File: config.mk
export PLATFORM = asap7
export DESIGN_NAME = count_step_ctrl_flat
export DESIGN_NICKNAME = d
export VERILOG_FILES = /design/src/rtl/count_step_ctrl_if.sv /design/src/rtl/count_step_ctrl.sv /design/src/flat_wrapper.sv
export SDC_FILE = /design/constraint.sdc
export NUM_CORES = 1
export LEC_CHECK = 0
export BUFFER_PORTS_ARGS = -buffer_cell BUFx4_ASAP7_75t_R
export CAP_MARGIN = 15
export CORE_MARGIN = 1.2
export CORE_UTILIZATION = 56
export CORNER = TC
export CTS_CLUSTER_DIAMETER = 40
export DETAILED_ROUTE_END_ITERATION = 16
export GPL_ROUTABILITY_DRIVEN = 0
export GPL_TIMING_DRIVEN = 0
export PLACE_DENSITY = 0.78
export SLEW_MARGIN = 20
export SYNTH_ARGS = -nofsm -noshare
export SYNTH_HDL_FRONTEND = slang
export SYNTH_HIERARCHICAL = 1
export SYNTH_MINIMUM_KEEP_SIZE = 0
export SYNTH_SLANG_ARGS = --single-unit
File: constraint.sdc
# times in ps, capacitances in fF
create_clock -name clk -period 326 [get_ports clk]
set_clock_uncertainty 5 [all_clocks]
set_input_delay 65.2 -clock clk [delete_from_list [all_inputs] [get_ports clk]]
set_output_delay 65.2 -clock clk [all_outputs]
set_load 0.5 [all_outputs]
File: src/rtl/count_step_ctrl_if.sv
// Board-side and next-state-side signals of the mod-6 counter front end.
interface count_step_ctrl_if;
  logic       sw_updown;
  logic       btn_pause;
  logic [2:0] ns;
  logic [2:0] q;
  logic       up_down;
  logic       tick;
  logic       paused;

  modport master (output sw_updown, btn_pause, ns,
                  input  q, up_down, tick, paused);
  modport slave  (input  sw_updown, btn_pause, ns,
                  output q, up_down, tick, paused);
endinterface

File: src/rtl/count_step_ctrl.sv
// Count register, step prescaler, pause FSM and input conditioning for the
// mod-6 up/down LED counter.
module count_step_db #(
  parameter int DB_CYCLES = 1_000_000,
  parameter bit RST_VAL   = 1'b0
) (
  input  logic clk,
  input  logic rst_n,
  input  logic raw,
  output logic level
);
  localparam int CW = $clog2(DB_CYCLES + 1);
  localparam logic [CW-1:0] CMAX = CW'(DB_CYCLES - 1);

  logic [1:0]    sync;
  logic [CW-1:0] cnt;

  // Accept a new level only after DB_CYCLES consecutive differing samples.
  always_ff @(posedge clk) begin
    if (!rst_n) begin
      sync  <= {2{RST_VAL}};
      level <= RST_VAL;
      cnt   <= '0;
    end else begin
      sync <= {sync[0], raw};
      if (sync[1] == level) begin
        cnt <= '0;
      end else if (cnt == CMAX) begin
        level <= sync[1];
        cnt   <= '0;
      end else begin
        cnt <= cnt + CW'(1);
      end
    end
  end
endmodule

module count_step_ctrl #(
  parameter int TICK_DIV  = 100_000_000,
  parameter int DB_CYCLES = 1_000_000
) (
  input logic              clk,
  input logic              rst_n,
  count_step_ctrl_if.slave bus
);
  localparam int NUM_IN = 2;
  // Lane 0 = direction switch (rests at up), lane 1 = pause button.
  localparam logic [NUM_IN-1:0] RST_VEC = 2'b01;
  localparam int PW = $clog2(TICK_DIV);
  localparam logic [PW-1:0] PMAX = PW'(TICK_DIV - 1);

  typedef enum logic {RUN, PAUSED} state_t;

  logic [NUM_IN-1:0] raw, lvl;
  state_t            state, state_nx;
  logic [PW-1:0]     pre, pre_nx;
  logic [2:0]        q_r;
  logic              btn_d, rise, tick;

  assign raw = {bus.btn_pause, bus.sw_updown};

  for (genvar i = 0; i < NUM_IN; i++) begin : g_in
    count_step_db #(.DB_CYCLES(DB_CYCLES), .RST_VAL(RST_VEC[i])) u_db (
      .clk(clk), .rst_n(rst_n), .raw(raw[i]), .level(lvl[i])
    );
  end

  assign rise = lvl[1] & ~btn_d;
  assign tick = (pre == PMAX) && (state == RUN);

  always_ff @(posedge clk) begin
    if (!rst_n) begin
      state <= RUN;
      pre   <= '0;
      btn_d <= 1'b0;
      q_r   <= 3'd0;
    end else begin
      state <= state_nx;
      pre   <= pre_nx;
      btn_d <= lvl[1];
      if (tick) q_r <= (bus.ns > 3'd5) ? 3'd0 : bus.ns;
    end
  end

  // Prescaler is parked at 0 while paused and on the edge that enters pause,
  // so a resume always waits a full period before the first tick.
  always_comb begin
    state_nx = state;
    pre_nx   = (pre == PMAX) ? '0 : pre + PW'(1);
    if (rise) state_nx = (state == RUN) ? PAUSED : RUN;
    if (state == PAUSED || rise) pre_nx = '0;
  end

  assign bus.q       = q_r;
  assign bus.up_down = lvl[0];
  assign bus.tick    = tick;
  assign bus.paused  = (state == PAUSED);
endmodule

File: src/flat_wrapper.sv
// flat-port wrapper written by rule: the top's interface ports become plain ports
module count_step_ctrl_flat 
#(
  parameter int TICK_DIV  = 100_000_000,
  parameter int DB_CYCLES = 1_000_000
)
  (clk, rst_n, bus_sw_updown, bus_btn_pause, bus_ns, bus_q, bus_up_down, bus_tick, bus_paused);
  count_step_ctrl_if bus_i ();
  input logic clk;
  input logic rst_n;
  input wire logic [$bits(bus_i.sw_updown)-1:0] bus_sw_updown;
  input wire logic [$bits(bus_i.btn_pause)-1:0] bus_btn_pause;
  input wire logic [$bits(bus_i.ns)-1:0] bus_ns;
  output wire logic [$bits(bus_i.q)-1:0] bus_q;
  output wire logic [$bits(bus_i.up_down)-1:0] bus_up_down;
  output wire logic [$bits(bus_i.tick)-1:0] bus_tick;
  output wire logic [$bits(bus_i.paused)-1:0] bus_paused;
  assign bus_i.sw_updown = bus_sw_updown;
  assign bus_i.btn_pause = bus_btn_pause;
  assign bus_i.ns = bus_ns;
  assign bus_q = bus_i.q;
  assign bus_up_down = bus_i.up_down;
  assign bus_tick = bus_i.tick;
  assign bus_paused = bus_i.paused;
  count_step_ctrl #(.TICK_DIV(TICK_DIV), .DB_CYCLES(DB_CYCLES)) u_core (.clk(clk), .rst_n(rst_n), .bus(bus_i));
endmodule
==> results of run 1 <==
## layout by cell type (no fill, tap or decap)
cell / n
AND2x2: 12
AND2x4: 6
AND3x1: 41
AND3x2: 6
AND4x1: 9
AND5x1: 2
AO21x1: 4
AO31x2: 4
AOI211x1: 1
AOI21x1: 2
BUFx2: 16
BUFx3: 30
BUFx4: 11
BUFx4f: 4
BUFx6f: 4
DFFHQNx1: 78
INVx1: 26
INVx3: 4
INVx5: 1
NAND2x1: 36
NOR2x1: 15
NOR3x1: 4
OA211x2: 12
OA21x2: 5
OA31x2: 2
OAI21x1: 18
OR2x2: 11
OR2x6: 1
OR3x1: 22
OR3x2: 1
OR4x1: 25
OR4x2: 1
OR5x1: 7
XNOR2x2: 3
XOR2x2: 11
## timing repair
action                                  4_1_cts  5_1_grt
endpoints found under the setup margin       11        7
gates resized for setup                       1        3
setup buffers                                16       13
pin swaps                                     6        8
## critical path, cell delays in order (launching register included)
cell	delay, ps
DFFHQNx1	69
OR5x1	54
INVx1	12
AND3x1	24
AND4x1	36
BUFx4f	20
## report_power, final
| group | leakage [nW] | switching (mW) | internal (mW) |
|---|---|---|---|
| sequential | 17.1 | 0.00127 | 0.282 |
| combinational | 39.7 | 0.00725 | 0.00808 |
| clock | 1.32 | 0.100 | 0.0458 |
## flip-flops by register name, indices dropped and copies added (netlist names)
register	count
u_core/g_in.u_db/cnt	40
u_core/pre	27
u_core/g_in.u_db/sync	4
u_core/bus.q	3
u_core/g_in.u_db/level	2
u_core/btn_d	1
u_core/bus.paused	1
## area by class of cell
type,instances,share of cell area [%]
buffer,13,2.17
clock buffer,11,1.49
clock inverter,5,0.660
inverter,26,1.91
multi-input combinational,261,45.9
sequential,78,38.1
tap,70,3.42
timing repair buffer,41,6.33
## cell families (layout without fill, tap and decap cells)
family | Yosys count | after routing | synth area share (%)
buf+inv | 40 | 96 | 4.71
simple gates | 199 | 199 | 36.1
xor+xnor | 14 | 14 | 4.27
compound gates | 48 | 48 | 11.7
flops | 78 | 78 | 43.2
## per-stage QoR
stage	setup slack, ps	std cells	TNS, ps	cell area, um2
2_1_floorplan	0.0565	379	0	52.6
3_3_place_gp	-8.78	461	-52.0	55.9
5_1_grt	-35.3	505	-37.7	59.7
3_5_place_dp	-11.4	461	-72.7	55.9
6_report	-25.8	505	-25.8	59.7
4_1_cts	-31.3	493	-31.3	58.6
## per-layer routing
| layer | up-vias | wire length, um |
|---|---|---|
| M7 | - | 0 |
| M6 | 0 | 0 |
| M5 | 0 | 12 |
| M4 | 14 | 52 |
| M3 | 137 | 426 |
| M2 | 1849 | 334 |
| M1 | 1440 | - |
## final timing paths
kind / endpoint / cells past startpoint / from
setup / recovery: bus_tick / 5 / u_core/pre[22]
hold / removal: u_core/g_in[0].u_db/sync[0] / 3 / bus_sw_updown
setup reg to reg: u_core/pre[22] / 7 / u_core/pre[0]
hold reg to reg: u_core/g_in[0].u_db/sync[1] / 1 / u_core/g_in[0].u_db/sync[0]
==> results.md, run 1 <==
* Outcome: finished with violations
* Violated checks: negative setup slack
* Filler Cell Count at 480
* Core area at just over 90 um2
* PnR worst setup slack at -25.8 ps
* HP Class: input port to flop
* Vias per inst at slightly below 7
* Count leader, synth: DFFHQNx1
* Synth area leader: DFFHQNx1
* Initial drt markers at 46
* Largest fanout on the critical path at 4
* Syn nets at roughly 390
* M3 Resource Use GR at 14.6%
* Area Growth Syn to Fin at 13.4%
* H-tree depth at 3
* Final setup violation count at 1
* Clock Pin Slew Worst Setup and Hold Paths at 39 ps
* Data arrival, critical path at approximately 280 ps
* Overflow after GRT at 0
* Pwr dens at ~7500 nW/um2
* # DRC at 0
* Worst Setup Path Type: flop to output port
* Sequential area share after synthesis at a little over two fifths
* Max Cap Viol at 0
* Maximum VDD drop at between 2 and 2.5 mV
* Synthesized instance count at ~380
* Crit. End Element: output port
* Total global-route track usage at ~6.9%
* M4 usage at roughly 2.7%
* Hold WS at about 11 ps
* Async SR Flop Fraction at 0%
* Vias at around 3400
* CTS tree: built
* Ys flop type: DFFHQNx1
* Largest net degree at the start of global routing at 15
* Final Max Slew Viols at 0
* Area of the multi-input gates at approximately 27 um2
* # hold bufs at CTS at 0
* I/O pins at 13
* First-pass GRT wire length at around 1.4 mm
* Post-DP HPWL at 567 um
* Critical Path Source Type: flop
* Clk buf depth at 2
* Clock sink count at a little under 80
* Share of layout cells above drive strength 1 at roughly 33%
* Pleak at between 50 and 60 nW
* Worst-Skew Late Latency at ~68 ps
* Antenna-violating nets left at 0
* Ys Warns at 35
* Top post-synthesis cells by area: DFFHQNx1, AND3x1, NAND2x1
* Inserted Diodes at 0
* Final WL at 825 um
* Fin. Hold Viols at 0
* Starting Density at 57.9%
* M2 Use GR at between 10 and 15%
* Cell variety after synth at 30
* Std cell rows at 35
* Final core occ at 65.7%
* Vias in the first global route at ~3300
* Die outline width at between 10 and 15 um
* Register area at between 20 and 25 um2
* Synthesized cell area at roughly 53 um2
* WL per Instance at approximately 1.6 um
* RSZ-0062 raised after global routing: yes
* Most Used Layer, Global Route: M3
* Reg2Reg Setup Slack at between 5 and 6 ps
* TritonRoute pass-1 iters at 3
* Slew @ Worst Pin at 87.9 ps
* CTS Root Cell: BUFx2
* Top post-synthesis cells by count: DFFHQNx1, AND3x1, NAND2x1
* Fin crit period at around 350 ps
* IO Port Bufs at 12
* Post-route clock period utilization at 108%
* Die Ht at 12.1 um
* Fmax at roughly 2800 MHz
* Area fraction of the dominant cell type after synthesis at 43.2%
* # nets final at approximately 440
* Die area at roughly 150 um2
* Yosys reg bits at 78
* CTS buffer count at 9
* Pwr Total at about 450 uW
* Critical Path RT at around 260 ps
* Max_slew headroom at 72.5%
* Post-Syn Area per Cell at 0.139 um2
Note: power is estimated with default switching activity, not from simulation.
==> run 2: changes to the inputs <==
TNS_END_PERCENT = 1   (was unset)
==> run 2 against run 1 <==
The flow still finishes with violations (negative setup slack). Total power shrank 0.21%. Die area stayed put. Clock-buffer cell count stayed put. Critical path type unchanged.
==> results.md, run 2 (synthesized netlist as in run 1, its figures left out) <==
* WL per Instance at 1.63 um (about the same)
* Overflow after GRT at 0 (unchanged)
* First-pass GRT wire length at 1.34 mm (-1.8%)
* Share of layout cells above drive strength 1 at 31.3% (-2.1 points)
* Slew @ Worst Pin at 88.5 ps (+0.614 ps)
* Most Used Layer, Global Route: M3
* Power Internal at 335 uW (-0.21%)
* Vias at 3374 (-1.9%)
* Starting Density at 57.9% (unchanged)
* RSZ-0062 raised after global routing: yes
* Clock Pin Slew Worst Setup and Hold Paths at 39 ps (about the same)
* Worst-Skew Late Latency at 68 ps (about the same)
* Hold WS at 11.0 ps (-0.0360 ps)
* Clk buf depth at 2 (unchanged)
* Pleak at 55.7 nW (-4.1%)
* Pre-CTS WS at -11.4 ps (unchanged)
* Crit. End Element: output port
* Maximum VDD drop at 2.45 mV (about the same)
* PnR worst setup slack at -25.6 ps (+0.216 ps)
* M3 Resource Use GR at 14.4% (-0.27 points)
* Violated checks: negative setup slack
* Cell Count, Final, Fillers Out at 492 (-2.6%)
* HP Class: input port to flop
* M2 Use GR at 14.3% (-0.27 points)
* Total global-route track usage at 6.77% (-0.12 points)
* Regs by FF count: u_core/g_in.u_db/cnt (40), u_core/pre (27), u_core/g_in.u_db/sync (4)
* # DRC at 0 (unchanged)
* Die area at 146 um2 (unchanged)
* H-tree depth at 3 (unchanged)
* Area Growth Syn to Fin at 11.3%
* Initial drt markers at 39 (-15%)
* I/O pins at 13 (unchanged)
* Clock sink count at 78 (unchanged)
* P_sw at 109 uW (-0.18%)
* Largest fanout on the critical path at 4 (unchanged)
* Max_slew headroom at 72.3% (-0.19 points)
* Fin. Hold Viols at 0 (unchanged)
* Outcome: finished with violations
* CTS buffer count at 9 (unchanged)
* Max Cap Viol at 0 (unchanged)
* Vias per inst at 6.86 (+0.67%)
* Final WL at 804 um (-2.5%)
* CTS Root Cell: BUFx2
* Fmax at 2840 MHz (about the same)
* IO Port Bufs at 12 (unchanged)
* Pwr dens at 7580 nW/um2 (+1.7%)
* CTS tree: built
* Die Ht at 12.1 um (unchanged)
* Fin crit period at 352 ps (-0.216 ps)
* Worst Setup Path Type: flop to output port
* M4 WL at 47 um (-9.6%)
* Most frequent cells in the layout: DFFHQNx1, AND3x1, NAND2x1, INVx1, OR4x1
* Inserted Diodes at 0 (unchanged)
* DRT M2 WL at 332 um (-0.60%)
* # hold bufs at CTS at 0 (unchanged)
* Critical Path Source Type: flop
* Critical Path RT at 256 ps (about the same)
* Vias in the first global route at 3207 (-1.4%)
* Seq pwr share at 63.8% (about the same)
* Antenna-violating nets left at 0 (unchanged)
* M4 usage at 2.64% (-0.027 points)
* Pwr Total at 444 uW (-0.21%)
* Comb power frac at 3.2% (-0.3 points)
* TritonRoute pass-1 iters at 3 (unchanged)
* Largest Register: u_core/g_in.u_db/cnt
* Data arrival, critical path at 281 ps (about the same)
* M3 WL at 413 um (-3.1%)
* Core area at 90.8 um2 (unchanged)
* Max FFs per register at 40 (unchanged)
* Number of cells after detailed placement at 461 (unchanged)
* Final Max Slew Viols at 0 (unchanged)
* Std cell rows at 35 (unchanged)
* Sw Share at 24.5% (about the same)
* Commonest non-fill, non-tap cell in the layout: DFFHQNx1
* # nets final at 424 (-3.0%)
* Final setup violation count at 9 (+8)
* Die outline width at 12.1 um (unchanged)
* Post-route clock period utilization at 108% (about the same)
* Largest net degree at the start of global routing at 15 (unchanged)
* Post-DP HPWL at 567 um (unchanged)
* Clock Power Share at 32.9% (about the same)
[run 2: changes by cell type in the layout (fill, tap and decap cells not counted)]
| cell | previous run | this run |
|---|---|---|
| BUFx3 | 30 | 17 |
| BUFx4f | 4 | 3 |
| BUFx6f | 4 | 5 |
[run 2: power by group through the flow]
stage	clock (mW)	sequential, mW	combinational, mW
2_1_floorplan	0	0.297	0.00773
3_3_place_gp	0	0.297	0.0115
3_5_place_dp	0	0.297	0.0116
4_1_cts	0.148	0.284	0.0140
5_1_grt	0.156	0.284	0.0150
6_report	0.146	0.284	0.0143
[run 2: worst paths after layout]
check | from | end | slack [ps] | depth (start not counted)
setup / recovery | u_core/pre[22] | bus_tick | -26 | 5
hold / removal | bus_sw_updown | u_core/g_in[0].u_db/sync[0] | 11 | 3
setup reg to reg | u_core/g_in[1].u_db/cnt[0] | u_core/g_in[1].u_db/cnt[16] | -14 | 7
hold reg to reg | u_core/g_in[0].u_db/sync[0] | u_core/g_in[0].u_db/sync[1] | 34 | 1
[run 2: what timing repair did]
item,in CTS,in global routing
gates resized for setup,2,2
gates cloned,0,0
endpoints found under the setup margin,11,16
setup buffers,8,7
pin swaps,6,5
[run 2: stage by stage]
step	instance area (um2)	setup TNS [ps]	utilization, %
finish	58.6	-86.7	64.5
global route	58.6	-161	64.5
CTS	57.9	-88.7	63.8
detailed placement	55.9	-72.7	61.5
global placement	55.9	-52.0	61.5
floorplan	52.6	0	-
[run 2: layout make-up]
type | instances | area [um2]
Tap cell | 70 | 2.04
Multi-Input combinational cell | 261 | 27.4
Clock inverter | 5 | 0.394
Clock buffer | 11 | 0.889
Buffer | 14 | 1.41
Sequential cell | 78 | 22.7
Fill cell | 478 | 32.3
Timing Repair Buffer | 27 | 2.55
Inverter | 26 | 1.14
[run 2: critical path, cell delays in order (launching register included)]
cell and delay, ps:
DFFHQNx1 69, OR5x1 54, INVx1 12, AND3x1 24, AND4x1 36, BUFx4f 19
[run 2: layer usage]
metal,share of wire [%],vias to the layer above
M2,41,1828
M7,0,-
M1,-,1414
M3,51,118
M6,0,0
M5,1.5,0
M4,5.8,14
==> run 3: changes to the inputs <==
ABC_AREA = 1   (was unset)
CORE_UTILIZATION = 57   (was 56)
PLACE_DENSITY = 0.79   (was 0.78)
==> run 3 against run 2 <==
The run now ends clean. Highest routed layer unchanged. Final cell count grew 32%. Die area is 21% higher. Via count grew 20%. Global-route usage is 0.30 points higher. Hold slack gained 6.9 ps. Non-clock buffer count up 1. Routed wire length grew 21%. Clock power up 32%. Synthesized cell count is 38% higher. First-iteration DRC count rose by 31%. Register-to-register slack better by 31 ps. Clock-buffer cell count is 2 higher.
==> results.md, run 3 <==
* Outcome: complete, no violations
* Top post-synthesis cells by count: NOR2x1, DFFHQNx1, NAND2x1
* Die Ht at 13.3 um (+10%)
* Area fraction of the dominant cell type after synthesis at 33.5% (-9.8 points)
* First-pass GRT wire length at 1.68 mm (+25%)
* Inserted Diodes at 0 (unchanged)
* Cell variety after synth at 29 (-3.3%)
* Synthesized instance count at 524 (+38%)
* Max Cap Viol at 0 (unchanged)
* Antenna-violating nets left at 0 (unchanged)
* # nets final at 572 (+35%)
* Clock sink count at 78 (unchanged)
* Die outline width at 13.3 um (+10%)
* Regs by FF count: u_core/g_in.u_db/cnt (40), u_core/pre (27), u_core/g_in.u_db/sync (4)
* Vias per inst at 6.22 (-9.3%)
* Yosys reg bits at 78 (unchanged)
* Overflow after GRT at 0 (unchanged)
* Fmax at 3100 MHz (+8.9%)
* Critical Path Source Type: flop
* Synth area leader: DFFHQNx1
* Data arrival, critical path at 253 ps (-29 ps)
* Final Max Slew Viols at 0 (unchanged)
* TritonRoute pass-1 iters at 4 (+1)
* Share of layout cells above drive strength 1 at 27.5% (-3.7 points)
* Pwr Total at 494 uW (+11%)
* Async SR Flop Fraction at 0% (unchanged)
* Count leader, synth: NOR2x1
* WL per Instance at 1.50 um (-8.0%)
* H-tree depth at 3 (unchanged)
* Pwr dens at 6590 nW/um2 (-13%)
* Clock Pin Slew Worst Setup and Hold Paths at 25 ps (-14 ps)
* RSZ-0062 raised after global routing: yes
* Largest net degree at the start of global routing at 14 (-1)
* HP Class: input port to flop
* CTS Root Cell: BUFx4
* Maximum VDD drop at 3.46 mV (+41%)
* Fin area at 75.0 um2 (+28%)
* Max FFs per register at 40 (unchanged)
* IO Port Bufs at 12 (unchanged)
* Largest fanout on the critical path at 3 (-1)
* Most frequent cells in the layout: NOR2x1, DFFHQNx1, NAND2x1, INVx1, AOI21x1
* Std cell rows at 39 (+11%)
* Number of cells after detailed placement at 614 (+33%)
* Ys Warns at 35 (unchanged)
* Critical Path RT at 256 ps (about the same)
* Worst-Skew Late Latency at 64 ps (-4 ps)
* Post-DP HPWL at 738 um (+30%)
* Post-Syn Area per Cell at 0.130 um2 (-6.6%)
* Cell Count, Final, Fillers Out at 648 (+32%)
* Total global-route track usage at 7.06% (+0.30 points)
* Largest Register: u_core/g_in.u_db/cnt
* Starting Density at 59.5% (+1.5 points)
* CTS tree: built
* Filler Cell Count at 605 (+27%)
* I/O pins at 13 (unchanged)
* Post-route clock period utilization at 99.1% (-8.8 points)
* Worst Setup Path Type: flop to output port
* CTS buffer count at 9 (unchanged)
* Area Growth Syn to Fin at 10.3%
* Crit. End Element: output port
* Final WL at 974 um (+21%)
* Syn nets at 531 (+38%)
* Pleak at 66.9 nW (+20%)
* Synthesized cell area at 68.0 um2 (+29%)
* Final setup violation count at 0 (-9)
* Fin. Hold Viols at 0 (unchanged)
* Slew @ Worst Pin at 80.1 ps (-8.45 ps)
* Register area at 22.7 um2 (unchanged)
* Post-DP Area at 71.5 um2 (+28%)
* Fin crit period at 323 ps (-28.7 ps)
* # DRC at 0 (unchanged)
* Commonest non-fill, non-tap cell in the layout: NOR2x1
* Clk buf depth at 2 (unchanged)
* Die area at 177 um2 (+21%)
* Core area at 114 um2 (+26%)
* Sequential area share after synthesis at 33.5% (-9.8 points)
* Ys flop type: DFFHQNx1
* Vias in the first global route at 3851 (+20%)
* # hold bufs at CTS at 0 (unchanged)
* Vias at 4032 (+20%)
* Initial drt markers at 51 (+31%)
* Area of the multi-input gates at 40.7 um2 (+48%)
* Max_slew headroom at 75.0% (+2.6 points)
* Top post-synthesis cells by area: DFFHQNx1, NOR2x1, NAND2x1
==> run 3: cell types whose count changed after synthesis, moves of 21 or more <==
cell / change
OR4x1: -26
AOI21x1: +29
NAND2x1: +25
INVx1: +22
AND3x1: -26
NAND3x1: +21
NOR2x1: +89
OR3x1: -21
==> run 3: routing by layer <==
layer	vias to the layer above	track usage, %	wire length, um
M7	-	0	0
M3	96	13.7	472
M6	0	0	0
M5	0	2.05	18
M4	19	1.64	42
M2	2186	17.0	441
M1	1731	-	-
==> run 3: repair_timing <==
| action | 4_1_cts | 5_1_grt |
|---|---|---|
| setup buffers | 17 | 1 |
| cloned | 0 | 0 |
| pin swaps | 3 | 2 |
| endpoints found under the setup margin | 1 | 4 |
| resized for setup | 7 | 0 |
==> run 3: final cells by class <==
| cell class | instances | share of cell area (%) |
|---|---|---|
| plain buffers | 12 | 2.45 |
| well taps | 78 | 3.03 |
| repair buffers | 30 | 3.75 |
| flip-flops and latches | 78 | 30.3 |
| multi-input cells | 376 | 54.2 |
| clock buffers | 13 | 2.02 |
| inverters | 58 | 3.77 |
| clock inverters | 3 | 0.389 |
==> run 3: cell families (layout without fill, tap and decap cells) <==
logic type | after synthesis | after routing | share of synthesized area (%)
buf+inv | 70 | 116 | 6.76
xor+xnor | 29 | 29 | 6.84
compound gates | 70 | 70 | 11.3
flops | 78 | 78 | 33.5
simple gates | 277 | 277 | 41.6
==> run 3: power by group <==
part           total (mW)  internal, mW  switching [mW]
combinational      0.0179       0.00817         0.00965
sequential          0.284         0.283         0.00141
clock               0.192        0.0892           0.103
==> run 3: worst paths after layout <==
check                                     end  cells past startpoint  slack [ps]                         from
setup / recovery                     bus_tick                      5           3               u_core/pre[18]
hold / removal    u_core/g_in[0].u_db/sync[1]                      2          18                        rst_n
setup reg to reg               u_core/pre[17]                     10          17                u_core/pre[1]
hold reg to reg   u_core/g_in[0].u_db/sync[1]                      1          41  u_core/g_in[0].u_db/sync[0]
==> run 3: through the flow <==
| step | worst slack [ps] | hold WS (ps) | utilization (%) | TNS (ps) |
|---|---|---|---|---|
| after floorplan | 44.4 | 40.1 | - | 0 |
| after global placement | 24.1 | 41.6 | 62.5 | 0 |
| after detailed placement | 19.7 | 41.6 | 62.5 | 0 |
| after CTS | 0.318 | 15.7 | 65.5 | 0 |
| after global routing | -7.41 | 13.7 | 65.6 | -7.41 |
| final | 3.04 | 17.9 | 65.6 | 0 |
==> run 3: critical path, cell delays in order, from the launching register on <==
cell and delay, ps:
DFFHQNx1 61, INVx2 18, AND3x1 28, AND3x1 25, AND4x1 36, BUFx4f 20
